## src/rtl/tomasulo_rs_n.sv

```systemverilog
// Tomasulo reservation station with ENTRIES slots.
// Each entry holds one issued instruction and snoops the CDB for its pending operands.
// The station dispatches the oldest ready entry whenever the FU can accept one.
// An entry stays occupied until its own result label is broadcast on the CDB.
module tomasulo_rs_n #(
  parameter int ENTRIES    = 3,
  parameter int DATA_W     = 32,
  parameter int LABEL_W    = 4,
  parameter int OP_W       = 2,
  parameter int LABEL_BASE = 1
) (
  input  logic                         clk,
  input  logic                         nRST,
  input  logic                         WEN,
  input  logic [OP_W-1:0]              opCode,
  input  logic [DATA_W-1:0]            dataIn1,
  input  logic [LABEL_W-1:0]           label1,
  input  logic [DATA_W-1:0]            dataIn2,
  input  logic [LABEL_W-1:0]           label2,
  input  logic                         BCEN,
  input  logic [LABEL_W-1:0]           BClabel,
  input  logic [DATA_W-1:0]            BCdata,
  input  logic                         EXEable,
  input  logic                         flush,
  output logic                         isFull,
  output logic [LABEL_W-1:0]           writeable_labelOut,
  output logic [OP_W-1:0]              opOut,
  output logic [DATA_W-1:0]            dataOut1,
  output logic [DATA_W-1:0]            dataOut2,
  output logic                         OutEn,
  output logic [LABEL_W-1:0]           ready_labelOut,
  output logic [$clog2(ENTRIES+1)-1:0] occupancy
);

  localparam int IDX_W = (ENTRIES > 1) ? $clog2(ENTRIES) : 1;
  localparam int OCC_W = $clog2(ENTRIES + 1);

  typedef logic [IDX_W-1:0] idx_t;
  typedef enum logic [1:0] {ST_FREE, ST_WAIT, ST_READY, ST_EXEC} ent_state_e;

  // Per-entry control state and age relation.
  // older_q[i][j] is set when entry i was allocated before entry j.
  ent_state_e         state_q [ENTRIES];
  ent_state_e         state_d [ENTRIES];
  logic [ENTRIES-1:0] older_q [ENTRIES];
  logic [ENTRIES-1:0] older_d [ENTRIES];

  // Per-entry payload
  logic [OP_W-1:0]    op_q [ENTRIES];
  logic [OP_W-1:0]    op_d [ENTRIES];
  logic [DATA_W-1:0]  v1_q [ENTRIES];
  logic [DATA_W-1:0]  v1_d [ENTRIES];
  logic [DATA_W-1:0]  v2_q [ENTRIES];
  logic [DATA_W-1:0]  v2_d [ENTRIES];
  logic [LABEL_W-1:0] q1_q [ENTRIES];
  logic [LABEL_W-1:0] q1_d [ENTRIES];
  logic [LABEL_W-1:0] q2_q [ENTRIES];
  logic [LABEL_W-1:0] q2_d [ENTRIES];

  // Dispatch port and occupancy registers
  logic               out_en_q, out_en_d;
  logic [OP_W-1:0]    op_out_q, op_out_d;
  logic [DATA_W-1:0]  data1_q, data1_d;
  logic [DATA_W-1:0]  data2_q, data2_d;
  logic [LABEL_W-1:0] rdy_label_q, rdy_label_d;
  logic [OCC_W-1:0]   occ_q, occ_d;

  logic alloc_found, disp_found, is_oldest;
  idx_t alloc_idx, disp_idx;
  logic do_alloc, do_disp;
  logic byp1, byp2;
  logic [LABEL_W-1:0] new_q1, new_q2;

  function automatic logic [LABEL_W-1:0] own_label(input int i);
    return LABEL_W'(LABEL_BASE + i);
  endfunction

  // Allocation target: the lowest-index FREE entry in the registered state.
  always_comb begin
    // NOTE: every signal written here gets a default first, so no path leaves one unassigned and infers a latch.
    alloc_found = 1'b0;
    alloc_idx   = '0;
    for (int i = ENTRIES - 1; i >= 0; i--) begin
      if (state_q[i] == ST_FREE) begin
        alloc_found = 1'b1;
        alloc_idx   = idx_t'(i);
      end
    end
  end

  // Dispatch candidate: the READY entry that is older than every other READY entry.
  always_comb begin
    disp_found = 1'b0;
    disp_idx   = '0;
    is_oldest  = 1'b0;
    for (int i = 0; i < ENTRIES; i++) begin
      is_oldest = (state_q[i] == ST_READY);
      for (int j = 0; j < ENTRIES; j++) begin
        if (j != i && state_q[j] == ST_READY && !older_q[i][j]) is_oldest = 1'b0;
      end
      if (is_oldest) begin
        disp_found = 1'b1;
        disp_idx   = idx_t'(i);
      end
    end
  end

  assign do_alloc = WEN && alloc_found && !flush;
  assign do_disp  = EXEable && disp_found && !flush;

  // Issue-cycle CDB bypass: an operand whose producer is broadcasting now is captured directly.
  assign byp1   = BCEN && (label1 != '0) && (label1 == BClabel);
  assign byp2   = BCEN && (label2 != '0) && (label2 == BClabel);
  assign new_q1 = byp1 ? '0 : label1;
  assign new_q2 = byp2 ? '0 : label2;

  // Entry next state: flush, CDB wakeup, dispatch, free and allocation.
  always_comb begin
    // NOTE: combinational logic uses blocking '=' so later statements see earlier results; flops below use '<='.
    state_d = state_q;
    older_d = older_q;
    op_d    = op_q;
    v1_d    = v1_q;
    v2_d    = v2_q;
    q1_d    = q1_q;
    q2_d    = q2_q;
    if (flush) begin
      for (int i = 0; i < ENTRIES; i++) begin
        state_d[i] = ST_FREE;
        older_d[i] = '0;
      end
    end else begin
      for (int i = 0; i < ENTRIES; i++) begin
        case (state_q[i])
          ST_WAIT: begin
            if (BCEN && q1_q[i] != '0 && q1_q[i] == BClabel) begin
              v1_d[i] = BCdata;
              q1_d[i] = '0;
            end
            if (BCEN && q2_q[i] != '0 && q2_q[i] == BClabel) begin
              v2_d[i] = BCdata;
              q2_d[i] = '0;
            end
            if (q1_d[i] == '0 && q2_d[i] == '0) state_d[i] = ST_READY;
          end
          ST_READY: if (do_disp && disp_idx == idx_t'(i)) state_d[i] = ST_EXEC;
          ST_EXEC:  if (BCEN && BClabel == own_label(i)) state_d[i] = ST_FREE;
          default: ;
        endcase
      end
      if (do_alloc) begin
        op_d[alloc_idx]    = opCode;
        v1_d[alloc_idx]    = byp1 ? BCdata : dataIn1;
        v2_d[alloc_idx]    = byp2 ? BCdata : dataIn2;
        q1_d[alloc_idx]    = new_q1;
        q2_d[alloc_idx]    = new_q2;
        state_d[alloc_idx] = (new_q1 == '0 && new_q2 == '0) ? ST_READY : ST_WAIT;
        // The new entry is younger than every other entry.
        for (int j = 0; j < ENTRIES; j++) begin
          older_d[alloc_idx][j] = 1'b0;
          older_d[j][alloc_idx] = (idx_t'(j) != alloc_idx);
        end
      end
    end
  end

  // Dispatch port: load from the selected entry, otherwise hold the data and drop the pulse.
  always_comb begin
    out_en_d    = do_disp;
    op_out_d    = op_out_q;
    data1_d     = data1_q;
    data2_d     = data2_q;
    rdy_label_d = rdy_label_q;
    if (do_disp) begin
      op_out_d    = op_q[disp_idx];
      data1_d     = v1_q[disp_idx];
      data2_d     = v2_q[disp_idx];
      rdy_label_d = LABEL_W'(LABEL_BASE) + LABEL_W'(disp_idx);
    end
  end

  // Occupancy after this cycle's allocation, frees and flush.
  always_comb begin
    occ_d = '0;
    for (int i = 0; i < ENTRIES; i++) begin
      if (state_d[i] != ST_FREE) occ_d = occ_d + OCC_W'(1);
    end
  end

  // Control, age and output registers, cleared by reset.
  always_ff @(posedge clk or negedge nRST) begin
    if (!nRST) begin
      for (int i = 0; i < ENTRIES; i++) begin
        state_q[i] <= ST_FREE;
        older_q[i] <= '0;
      end
      out_en_q    <= 1'b0;
      op_out_q    <= '0;
      data1_q     <= '0;
      data2_q     <= '0;
      rdy_label_q <= '0;
      occ_q       <= '0;
    end else begin
      state_q     <= state_d;
      older_q     <= older_d;
      out_en_q    <= out_en_d;
      op_out_q    <= op_out_d;
      data1_q     <= data1_d;
      data2_q     <= data2_d;
      rdy_label_q <= rdy_label_d;
      occ_q       <= occ_d;
    end
  end

  // Payload storage.
  always_ff @(posedge clk) begin
    // NOTE: payload is not reset; it is only read from non-FREE entries, and every allocation rewrites it.
    op_q <= op_d;
    v1_q <= v1_d;
    v2_q <= v2_d;
    q1_q <= q1_d;
    q2_q <= q2_d;
  end

  assign isFull             = !alloc_found;
  assign writeable_labelOut = alloc_found ? (LABEL_W'(LABEL_BASE) + LABEL_W'(alloc_idx)) : '0;
  assign OutEn              = out_en_q;
  assign opOut              = op_out_q;
  assign dataOut1           = data1_q;
  assign dataOut2           = data2_q;
  assign ready_labelOut     = rdy_label_q;
  assign occupancy          = occ_q;

endmodule

```

## config.mk

```make
export PLATFORM = ihp-sg13g2
export DESIGN_NAME = tomasulo_rs_n
export DESIGN_NICKNAME = d
export VERILOG_FILES = /design/src/rtl/tomasulo_rs_n.sv
export SDC_FILE = /design/constraint.sdc
export NUM_CORES = 1
export LEC_CHECK = 0
export BUFFER_PORTS_ARGS = -buffer_cell sg13g2_buf_2
export CORE_ASPECT_RATIO = 0.6
export CORE_UTILIZATION = 50
export CTS_CLUSTER_DIAMETER = 100
export CTS_CLUSTER_SIZE = 6
export DETAILED_ROUTE_END_ITERATION = 10
export PLACE_DENSITY = 0.75
export SLEW_MARGIN = 0
export SYNTH_ARGS = -nofsm -noshare
export SYNTH_HDL_FRONTEND = slang
export SYNTH_SLANG_ARGS = --single-unit
```

## constraint.sdc

```tcl
create_clock -name clk -period 1.49 [get_ports clk]
set_input_delay 0.298 -clock clk [delete_from_list [all_inputs] [get_ports clk]]
set_output_delay 0.298 -clock clk [all_outputs]
set_load 0.005 [all_outputs]
```

Word level (Yosys, flattened, before mapping)
Cells that the tools add are included.
{"block": "word_totals", "register_bits": 310, "input_bits": 116, "output_inout_bits": 78, "wordCells": 270}
{"block": "classes", "n_addsub": 4, "order_cmp": 5, "n_eq_ne": 24, "mux": 129, "bitwise_logic": 9, "n_reduce_logical": 72}
{"cell": "$mux 32", "count": 25}
{"cell": "$bwmux 96", "count": 2}
{"cell": "$mux 96", "count": 2}
{"cell": "$mux 4", "count": 33}
{"cell": "$bmux 32 s2", "count": 2}
{"cell": "$demux 32 s2", "count": 1}
{"cell": "$mux 2", "count": 23}
{"cell": "$logic_and 1x1->1", "count": 38}
{"cell": "$eq 4x4->1", "count": 8}
{"cell": "$logic_not 4->1", "count": 8}
{"cell": "$reduce_bool 4->1", "count": 8}
{"cell": "$and 9x9->9", "count": 3}
{"cell": "$not 9->9", "count": 3}
{"cell": "$bwmux 12", "count": 2}
{"cell": "$mux 12", "count": 2}
{"cell": "$demux 3 s2", "count": 3}
{"cell": "$mux 9", "count": 2}
{"cell": "$pmux 2 s3", "count": 3}
{"cell": "$mux 1", "count": 16}
{"cell": "$eq 2x2->1 const B", "count": 7}
{"cell": "$bwmux 6", "count": 2}
{"cell": "$mux 6", "count": 2}
{"cell": "$reduce_bool 2->1", "count": 5}
{"cell": "$bwmux 3", "count": 3}
{"cell": "other kinds (21)", "count": 40}

Depth between registers and ports, before layout
Gate-level depths: netlist (run 1).
{"block": "logic_depth", "ltp_word": 22, "ltp_mapped": 11, "mapped_depth_nobuf": 6}

Least setup slack after synthesis (run 1)
No wires, ideal clock.
{"block": "synth_timing", "kind": "input -> register", "from": "input BClabel[2]", "to": "register v2_q[10] (netlist name)", "setup_ns": 0.138, "t_arrival_ns": 1.276, "required_ns": 1.352, "slack_ns": 0.076, "cell_stages": 10, "n_path_buf": 4, "path_cell_list": "buf_4 > xor2_1 > nor3_1 > nand3_1 > nand3b_1 > buf_2 > and2_1 > buf_2 > buf_2 > a221oi_1"}
{"block": "synth_via", "elab_chain_len": 7, "word_cells_on_any_way": 10, "classes_between": "2 x eq/ne; 6 x mux; 2 x reduce/logical"}
{"item": "start, declared", "line_no": "21", "source": "input logic [LABEL_W-1:0] BClabel,"}
{"item": "$eq 4x4->1", "line_no": "140", "source": "if (BCEN && q2_q[i] != '0 && q2_q[i] == BClabel) begin"}
{"item": "$logic_and 1x1->1", "line_no": "140"}
{"item": "$mux 32", "line_no": "140"}
{"item": "$mux 32", "line_no": "134", "source": "case (state_q[i])"}
{"item": "$mux 32", "line_no": "127", "source": "if (flush) begin"}
{"item": "$bwmux 96", "line_no": "154", "source": "v2_d[alloc_idx] = byp2 ? BCdata : dataIn2;"}
{"item": "$mux 96 *", "line_no": "151", "source": "if (do_alloc) begin"}
{"item": "end signal, assigned", "line_no": "220", "source": "v2_q <= v2_d;"}
{"item": "end, declared", "line_no": "53", "source": "logic [DATA_W-1:0] v2_q [ENTRIES];"}
Every way passes the cells marked *; elsewhere a longest branch is shown, timed or not. The select of a mux whose other input is x is not followed.
A chain may end at the register's enable or synchronous reset.

Worst setup path in the final report (run 1)
{"block": "layout_timing", "from": "input BClabel[2]", "to": "register v1_q[24] (netlist name)"}
{"block": "layout_via", "elab_chain_len": 7, "word_cells_on_any_way": 10, "classes_between": "2 x eq/ne; 6 x mux; 2 x reduce/logical"}
{"item": "$eq 4x4->1", "line_no": "136", "source": "if (BCEN && q1_q[i] != '0 && q1_q[i] == BClabel) begin"}
{"item": "$logic_and 1x1->1", "line_no": "136"}
{"item": "$mux 32", "line_no": "136"}
{"item": "$mux 32", "line_no": "134"}
{"item": "$mux 32", "line_no": "127"}
{"item": "$bwmux 96", "line_no": "153", "source": "v1_d[alloc_idx] = byp1 ? BCdata : dataIn1;"}
{"item": "$mux 96 *", "line_no": "151"}
{"item": "end signal, assigned", "line_no": "219", "source": "v1_q <= v1_d;"}
{"item": "end, declared", "line_no": "51", "source": "logic [DATA_W-1:0] v1_q [ENTRIES];"}
Marks and branches as above.

==> flow_summary.json, run 1 <==
{
  "yosys.area.top_type": "dfrbpq_1",
  "synth_comb_area_leader": "compound AO/OA/AOI/OAI gates",
  "yosys_warnings": 1,
  "cp_common_cell": "buf_4",
  "numCtsBuffers": 60,
  "post-route-util_pct": 67.5,
  "maxCapViolations": 0,
  "ys_ff_latch": 305,
  "core_um2": 55500,
  "fp.dieArea_um2": 74700,
  "p_per_area_nw_per_um2": 830,
  "start_util_pct": 50.8,
  "timing.rr.end": "dataOut1[11]",
  "synth_area_um2": 28200,
  "peakVddDrop_v": 0.0103,
  "clk_pin_slew_ns": 0.02,
  "taps": 0,
  "synth_top_area_share_pct": 53.1,
  "rr_worst_depth": 10,
  "holdBufCountCts": 0,
  "synth.area.top_cells": "dfrbpq_1, nor2_1, a221oi_1",
  "min_from": "opCode[1]",
  "critPathCaptureType": "flip-flop",
  "fp.dieH_um": 219,
  "n_antenna_cell": 0,
  "grt_pass1_wl_um": 108000,
  "drtIter0Drc": 945,
  "grt_usage_pct": 12.4,
  "hold_class": "in2reg",
  "status": "complete, no violations",
  "drc_errors": 0,
  "setup_ws_ns": 0.00518,
  "synth-simple-area-share_pct": 14.3,
  "dp_hpwl_um": 56300,
  "area_growth_pct": 33.1,
  "cp_data_required_time_ns": 1.62,
  "grt_pass1_vias": 14500,
  "nNetsFinal": 2447,
  "p_leak_nw": 1440,
  "grt_antenna_before_repair": 0,
  "r2r_slack_ns": 0.005,
  "cts.sinks": 305,
  "period_share_pct": 99.7,
  "dp_slack_ns": -0.334,
  "insertion_delay_ns": 0.29,
  "fmax_ghz": 0.673,
  "slew_headroom_pct": 90.3,
  "rows": 48,
  "report.final.slew_viol_count": 0,
  "drtPass1Iterations": 5,
  "startpoint_type": "primary input",
  "whs_path_depth": 3,
  "port_buffers": 189,
  "crit_path_top_delay_cell": "nand3b_1",
  "cp_max_fo": 8,
  "rsz0062_at_grt": "yes",
  "synth_mux_area_share_pct": 4.51,
  "antenna_left": 0,
  "hold_viol": 0,
  "ioPinCount": 194,
  "r2r_start": "state_q[0]",
  "root_buffer": "buf_16",
  "synth_compound_area_share_pct": 16.0,
  "routabilityCongestion": 0.530,
  "synth_area_per_cell_um2": 16.7,
  "drive_gt1_share_pct": 20.3,
  "synth-main-ff-cell": "dfrbpq_1",
  "setup_viol": 0,
  "synth.distinct_cells": 37,
  "drv_fanout": 0,
  "grt_max_degree": 9,
  "overflow": 0,
  "cts_buffer_depth": 3,
  "yosysSeqAreaShare_pct": 53.1,
  "die_w_um": 341,
  "crit_path_cell_trace": "buf_2, buf_4, xor2_1, nor4_2, nand3b_1, nor2b_2, buf_4, buf_8, a221oi_1",
  "holdPathEnd": "op_q[3]",
  "routed_via_density": 6.18,
  "slowest_delay_ns": 0.23,
  "num_vias": 14400,
  "tightest_slew_ns": 0.242,
  "wl_per_cell_um": 31.3,
  "arrival_ns": 1.62,
  "wirelength_um": 73000,
  "period_minus_slack_ns": 1.48,
  "yosys.area_share.xor_xnor_pct": 1.60,
  "fin_skew_ns": 0.0132,
  "synthCells": 1686,
  "htreeDepth": 3,
  "critical_path_class": "in2reg",
  "cts_tree": "done"
}
[cells in the mapped netlist (4+ instances only)]
cell type  count
or2_1          5
nand2_1       24
nand3b_1       6
or3_1          4
a21o_1         4
xnor2_1       14
nor2_1       273
nor4_1         8
nand2b_1       7
nor2b_1        9
o21ai_1      110
a221oi_1     135
inv_1        248
xor2_1        17
buf_1         34
a21oi_1       82
buf_4         28
a22oi_1       70
nand3_1       40
nor3_1        78
mux2_1        70
and2_1         9
buf_8          8
dfrbpq_1     305
nand2_2        6
buf_2         69
[worst max-delay path by stage]
stage / endpoint / slack, ns / depth (start not counted) / startpoint
after detailed placement: v1_q[16] / -0.33 / 9 / BClabel[2]
after global routing: dataOut1[23] / -0.06 / 10 / state_q[3]
after global placement: v2_q[28] / -0.25 / 9 / BClabel[2]
after CTS: dataOut2[27] / -0.008 / 11 / state_q[3]
final: v1_q[24] / 0.005 / 9 / BClabel[2]
after floorplan: v2_q[10] / 0.08 / 10 / BClabel[2]
[cell families after synthesis]
kind of cell,Yosys count
AOI/OAI and AO/OA,401
muxes,70
and+or+nand+nor,487
other,2
DFF,305
buffers and inverters,390
xor gates and xnor gates,31
[cell usage in the layout, fill, tap and decap left out, types with 14 or more instances in the layout]
cell	instances
a21oi_1	81
a221oi_1	135
a22oi_1	70
buf_1	125
buf_16	85
buf_2	244
buf_4	47
buf_8	65
dfrbpq_1	300
inv_1	249
mux2_1	70
nand2_1	24
nand3_1	40
nor2_1	273
nor3_1	74
o21ai_1	110
tiehi	222
xnor2_1	14
xor2_1	17
[per-stage QoR]
step	hold WS, ns	setup TNS [ns]	power [mW]	std cells	area [um2]
2_1_floorplan	0.266	0	19.4	1910	29800
3_3_place_gp	0.287	-27.42	21.5	2240	33600
3_5_place_dp	0.292	-39.47	21.8	2241	33600
4_1_cts	0.165	-0.00795	31.0	2315	36700
5_1_grt	0.158	-1.70	32.2	2335	37500
6_report	0.202	0	31.1	2335	37500
[worst max-delay path: cells and delay by family]
family          cells  cell delay [ns]
compound gates      1             0.15
xor+xnor            1             0.08
simple gates        3             0.61
buf+inv             4             0.49
[per-layer routing]
layer   wire length [um]  vias up  GRT usage (%)
Metal5               134        -              0
Metal4              3390       16          0.252
Metal3             35000      586           22.0
Metal2             34500     6744           27.9
Metal1                 -     7086              -
[sequential cells by signal (all words and copies together), names as in the netlist]
name / count
dataOut1: 32
op_q: 6
dataOut2: 32
OutEn: 1
state_q: 6
older_q: 6
v2_q: 96
v1_q: 96
opOut: 2
ready_labelOut: 2
q1_q: 12
q2_q: 12
occupancy: 2
[area by class of cell]
type	count	area, um2
sequential	305	15000
inverter	248	1350
fill	2567	18000
multi-input combinational	989	10300
clock inverter	1	5.44
timing repair buffer	501	6240
tie	226	1640
clock buffer	65	2950
[power breakdown]
group	switching, mW	internal (mW)
combinational	2.43	2.68
sequential	1.28	15.6
clock	2.84	6.32
[timing repair]
item,CTS,global route
endpoints found under the setup margin,124,200
hold endpoints to repair,0,0
resized for setup,21,68
pin swaps,12,20
gates cloned,0,0
setup buffers,8,21
No activity file was read; power rests on OpenSTA's default activity.
==> run 2: changes to the inputs <==
Settings changed: CORE_UTILIZATION 50 to 45, PLACE_DENSITY 0.75 to 0.68, SKIP_LAST_GASP set to 1.
==> flow_summary.json, run 2 (synthesis gave the netlist of run 1 again) <==
{
  "rsz0062_at_grt": "yes",
  "drv_fanout": 0,
  "numCtsBuffers": 60,
  "insertion_delay_ns": 0.29,
  "drtPass1Iterations": 5,
  "drtIter0Drc": 777,
  "grt_max_degree": 9,
  "cp_data_required_time_ns": 1.65,
  "hold_class": "in2reg",
  "port_buffers": 189,
  "p_int_mw": 24.6,
  "r2r_slack_ns": -0.02,
  "multi_input_area_um2": 10300,
  "wirelength_um": 73300,
  "layout_common_cells": "dfrbpq_1, nor2_1, inv_1",
  "routed_via_density": 5.97,
  "crit_path_cell_trace": "nand2b_2, o21ai_1, a21oi_2, nand2b_2, buf_2, buf_8, buf_8, o21ai_1, mux2_1",
  "routabilityCongestion": 0.518,
  "cp_max_fo": 7,
  "tightest_slew_ns": 0.250,
  "antenna_left": 0,
  "combPwrFrac_pct": 16.2,
  "maxCapViolations": 0,
  "grt_pass1_vias": 14600,
  "n_antenna_cell": 0,
  "fmax_ghz": 0.663,
  "fp.dieH_um": 229,
  "die_w_um": 358,
  "slew_headroom_pct": 90.0,
  "rr_worst_depth": 9,
  "holdBufCountCts": 0,
  "switchingPower_mw": 6.49,
  "violations": "setup timing",
  "htreeDepth": 3,
  "stdcell_area_um2": 37900,
  "p_total_mw": 31.0,
  "setup_ws_ns": -0.0177,
  "timing.rr.end": "dataOut2[17]",
  "nNetsFinal": 2473,
  "taps": 0,
  "top_regs": "v1_q: 96 flops, v2_q: 96 flops",
  "slowest_delay_ns": 0.22,
  "r2r_start": "state_q[0]",
  "critical_path_class": "reg2reg",
  "area_growth_pct": 34.6,
  "hold_viol": 0,
  "startpoint_type": "flip-flop",
  "drc_errors": 0,
  "cts_tree": "done",
  "p_clk_share_pct": 29.5,
  "start_util_pct": 46.2,
  "layout_commonest_cell": "dfrbpq_1",
  "peakVddDrop_v": 0.0169,
  "drive_gt1_share_pct": 19.9,
  "dpl-instance-area_um2": 33900,
  "report.final.slew_viol_count": 0,
  "cp-startpoint": "state_q[0]",
  "wl_per_cell_um": 31.0,
  "rows": 50,
  "netSwitchingFraction_pct": 20.9,
  "overflow": 0,
  "p_leak_nw": 1760,
  "period_minus_slack_ns": 1.51,
  "period_share_pct": 101,
  "stdcell_count": 2361,
  "root_buffer": "buf_16",
  "status": "finished with violations",
  "p_per_area_nw_per_um2": 819,
  "fin_skew_ns": 0.0105,
  "dp_hpwl_um": 57600,
  "crit_end": "dataOut2[17]",
  "num_vias": 14100,
  "seq_power_share_pct": 54.3,
  "ioPinCount": 194,
  "placed_cells": 2246,
  "grt_antenna_before_repair": 0,
  "grt_pass1_wl_um": 108000,
  "core_um2": 61000,
  "holdWs_ns": 0.207,
  "cts.sinks": 305,
  "critPathCaptureType": "flip-flop",
  "cts_buffer_depth": 3,
  "arrival_ns": 1.67,
  "fillers": 3026,
  "clk_pin_slew_ns": 0.02,
  "ff_latch_area_um2": 14900,
  "fp.dieArea_um2": 81900,
  "crit_path_top_delay_cell": "o21ai_1",
  "setup_viol": 6,
  "grt_usage_pct": 11.4
}
[run 2: changes by cell type in the layout (fill, tap and decap cells not counted), sizes merged]
cell and delta:
buf +26
[run 2: through the flow]
| step | TNS [ns] | util [%] | worst slack [ns] |
|---|---|---|---|
| floorplan | 0 | - | 0.0759 |
| global placement | -19.45 | 55.6 | -0.189 |
| detailed placement | -28.18 | 55.6 | -0.221 |
| CTS | -0.0725 | 60.6 | -0.0252 |
| global route | -3.04 | 62.2 | -0.0776 |
| finish | -0.0644 | 62.2 | -0.0177 |
[run 2: power groups by stage]
stage	Clock, mW	Sequential (mW)	Combinational [mW]
after floorplan	0	16.5	2.92
after global placement	0	16.8	4.76
after detailed placement	0	16.9	4.89
after CTS	9.15	16.8	4.95
after global routing	9.47	17.1	5.61
final	9.15	16.9	5.04
[run 2: area by class of cell]
cell class | instances | share of cell area (%)
Inverter | 248 | 3.56
Clock buffer | 65 | 7.78
Timing Repair Buffer | 527 | 17.7
Sequential cell | 305 | 39.4
Multi-Input combinational cell | 989 | 27.2
Tie cell | 226 | 4.33
Clock inverter | 1 | 0.0144
[run 2: routing by layer]
metal	global-route usage, %	vias up	routed length, um
Metal1	-	7126	-
Metal2	25.2	6552	35200
Metal3	20.7	405	35600
Metal4	0.241	13	2320
Metal5	0	-	103
[run 2: worst min-delay path by stage]
stage / startpoint / end / slack [ns] / depth (start not counted)
6_report: BCdata[27] / v2_q[91] / 0.21 / 3
5_1_grt: BCdata[10] / v2_q[74] / 0.16 / 3
4_1_cts: BCdata[10] / v2_q[74] / 0.16 / 3
3_5_place_dp: older_q[8] / older_q[8] / 0.29 / 2
3_3_place_gp: v2_q[34] / v2_q[34] / 0.29 / 2
2_1_floorplan: older_q[8] / older_q[8] / 0.27 / 2
[run 2: timing repair]
| item | 4_1_cts | 5_1_grt |
|---|---|---|
| resized for setup | 8 | 73 |
| pin swaps | 3 | 53 |
| setup buffers | 5 | 46 |
| endpoints found under the hold margin | 0 | 0 |
| endpoints found under the setup margin | 62 | 235 |
[run 2: critical path: cells and delay by family (launching register included)]
| kind | cells | cell delay, ns |
|---|---|---|
| simple gates | 2 | 0.26 |
| buf+inv | 3 | 0.28 |
| compound gates | 3 | 0.51 |
| mux | 1 | 0.16 |
| flops | 1 | 0.18 |
==> run 3: changes to the inputs <==
Settings changed: ABC_AREA set to 1.
==> flow_summary.json, run 3 <==
{
  "rows": 52,
  "routedLengthmetal2_um": 38100,
  "die_w_um": 369,
  "wl_metal3_um": 42100,
  "dr_wl_metal4_um": 4480,
  "cp_data_required_time_ns": 1.66,
  "fp.dieArea_um2": 86800,
  "synth_area_per_cell_um2": 14.9,
  "root_buffer": "buf_16",
  "port_buffers": 189,
  "fin_skew_ns": 0.00714,
  "num_vias": 16500,
  "ioPinCount": 194,
  "holdWs_ns": 0.253,
  "cts_buffer_depth": 3,
  "insertion_delay_ns": 0.29,
  "layout_common_cells": "nor2_1, a21oi_1, dfrbpq_1",
  "start_util_pct": 45.9,
  "numCtsBuffers": 60,
  "clk_pin_slew_ns": 0.02,
  "dp_hpwl_um": 68300,
  "drtIter0Drc": 1018,
  "n_antenna_cell": 0,
  "status": "complete, no violations",
  "slew_headroom_pct": 86.2,
  "min_from": "opCode[1]",
  "synth.most_common_cell": "nor2_1",
  "routed_via_density": 6.06,
  "fmax_ghz": 0.680,
  "period_share_pct": 98.7,
  "cts_tree": "done",
  "synthTopCellsByCount": "nor2_1, a21oi_1, dfrbpq_1",
  "grt_antenna_before_repair": 0,
  "drc_errors": 0,
  "overflow": 0,
  "hold_class": "in2reg",
  "p_leak_nw": 1900,
  "yosys_warnings": 1,
  "holdPathEnd": "op_q[3]",
  "cts.sinks": 305,
  "critPathCaptureType": "flip-flop",
  "fp.dieH_um": 235,
  "p_total_mw": 31.9,
  "arrival_ns": 1.64,
  "synth_area_um2": 30100,
  "hold_viol": 0,
  "holdBufCountCts": 0,
  "drv_fanout": 0,
  "grt_pass1_vias": 16700,
  "setup_viol": 0,
  "cp-startpoint": "BClabel[3]",
  "grt_usage_pct": 12.5,
  "grt_pass1_wl_um": 124000,
  "critical_path_class": "in2reg",
  "period_minus_slack_ns": 1.47,
  "routabilityCongestion": 0.568,
  "startpoint_type": "primary input",
  "taps": 0,
  "p_per_area_nw_per_um2": 806,
  "wl_per_cell_um": 31.3,
  "layout_commonest_cell": "nor2_1",
  "ys_ff_latch": 305,
  "synthCells": 2015,
  "report.final.slew_viol_count": 0,
  "drive_gt1_share_pct": 21.0,
  "r2r_start": "state_q[1]",
  "stdcell_count": 2717,
  "top_regs": "v1_q: 96 flops, v2_q: 96 flops",
  "placed_cells": 2630,
  "synth.area.top_cells": "dfrbpq_1, a21oi_1, nor2_1",
  "rr_worst_depth": 10,
  "peakVddDrop_v": 0.0234,
  "rsz0062_at_grt": "yes",
  "grt_max_degree": 9,
  "timing.rr.end": "dataOut1[2]",
  "nNetsFinal": 2829,
  "r2r_slack_ns": 0.04,
  "tns_ns": 0,
  "synth-main-ff-cell": "dfrbpq_1",
  "area_growth_pct": 31.6,
  "synth.distinct_cells": 30,
  "synth_top_area_share_pct": 49.7,
  "tightest_slew_ns": 0.346,
  "wirelength_um": 84900,
  "htreeDepth": 3,
  "yosys.area.top_type": "dfrbpq_1",
  "maxCapViolations": 0,
  "drtPass1Iterations": 5,
  "core_um2": 65500,
  "whs_path_depth": 3,
  "cp_max_fo": 8,
  "yosysSeqAreaShare_pct": 49.7,
  "antenna_left": 0
}
[run 3: metal layers]
layer   vias to the layer above  GRT usage, %  share of wire, %
Metal2                     7605          27.2                45
Metal1                     8179             -                 -
Metal5                        -             0              0.21
Metal4                       25         0.502               5.3
Metal3                      662          22.8                50
[run 3: cell type report]
cell class	instances	area [um2]
Timing Repair Buffer	603	6740
Fill cell	3476	25900
Multi-Input combinational cell	1330	12200
Tie cell	226	1640
Clock inverter	1	5.44
Sequential cell	305	15000
Clock buffer	65	2950
Inverter	187	1120
[run 3: logic make-up (layout without fill, tap and decap cells)]
logic type | count (synthesis) | count (layout) | share of synthesized area [%]
multiplexers | 14 | 14 | 0.845
AO/OA/AOI/OAI | 602 | 602 | 20.2
buffers and inverters | 378 | 856 | 10.3
XOR/XNOR | 19 | 19 | 0.917
other | 2 | 226 | 0.0483
flip-flops | 305 | 305 | 49.7
AND/OR/NAND/NOR | 695 | 695 | 18.0
[run 3: critical path, cell delays in order]
cell     delay (ns)
buf_2          0.13
xnor2_1        0.12
nand2_1        0.08
nor2_2         0.09
nand2_2        0.15
buf_8          0.13
buf_4          0.09
buf_1          0.07
a21oi_1        0.21
o21ai_1        0.14
mux2_1         0.13
[run 3: metrics by stage]
step / area [um2] / utilization (%) / worst slack (ns)
6_report: 39600 / 60.4 / 0.0198
5_1_grt: 39600 / 60.4 / -0.0552
4_1_cts: 39000 / 59.5 / 0.00167
3_5_place_dp: 36000 / 55.0 / -0.391
3_3_place_gp: 35900 / 54.9 / -0.291
2_1_floorplan: 31700 / - / 0.105
[run 3: repair_timing]
item	4_1_cts	5_1_grt
setup buffers	0	22
resized for setup	12	90
pin swaps	3	26
setup endpoints to repair	39	250
[run 3: power by group]
group,switching [mW],internal [mW],total (mW)
logic,3.15,2.85,6.00
clock network,2.86,6.32,9.18
registers,1.18,15.5,16.7
total,7.19,24.7,31.9
[run 3: how the worst max path moves through the flow]
| stage | end | slack (ns) | cells past startpoint |
|---|---|---|---|
| 2_1_floorplan | v2_q[31] | 0.11 | 13 |
| 3_3_place_gp | occupancy[0] | -0.29 | 16 |
| 3_5_place_dp | v1_q[73] | -0.39 | 15 |
| 4_1_cts | occupancy[0] | 0.002 | 16 |
| 5_1_grt | occupancy[0] | -0.06 | 16 |
| 6_report | v1_q[51] | 0.02 | 11 |
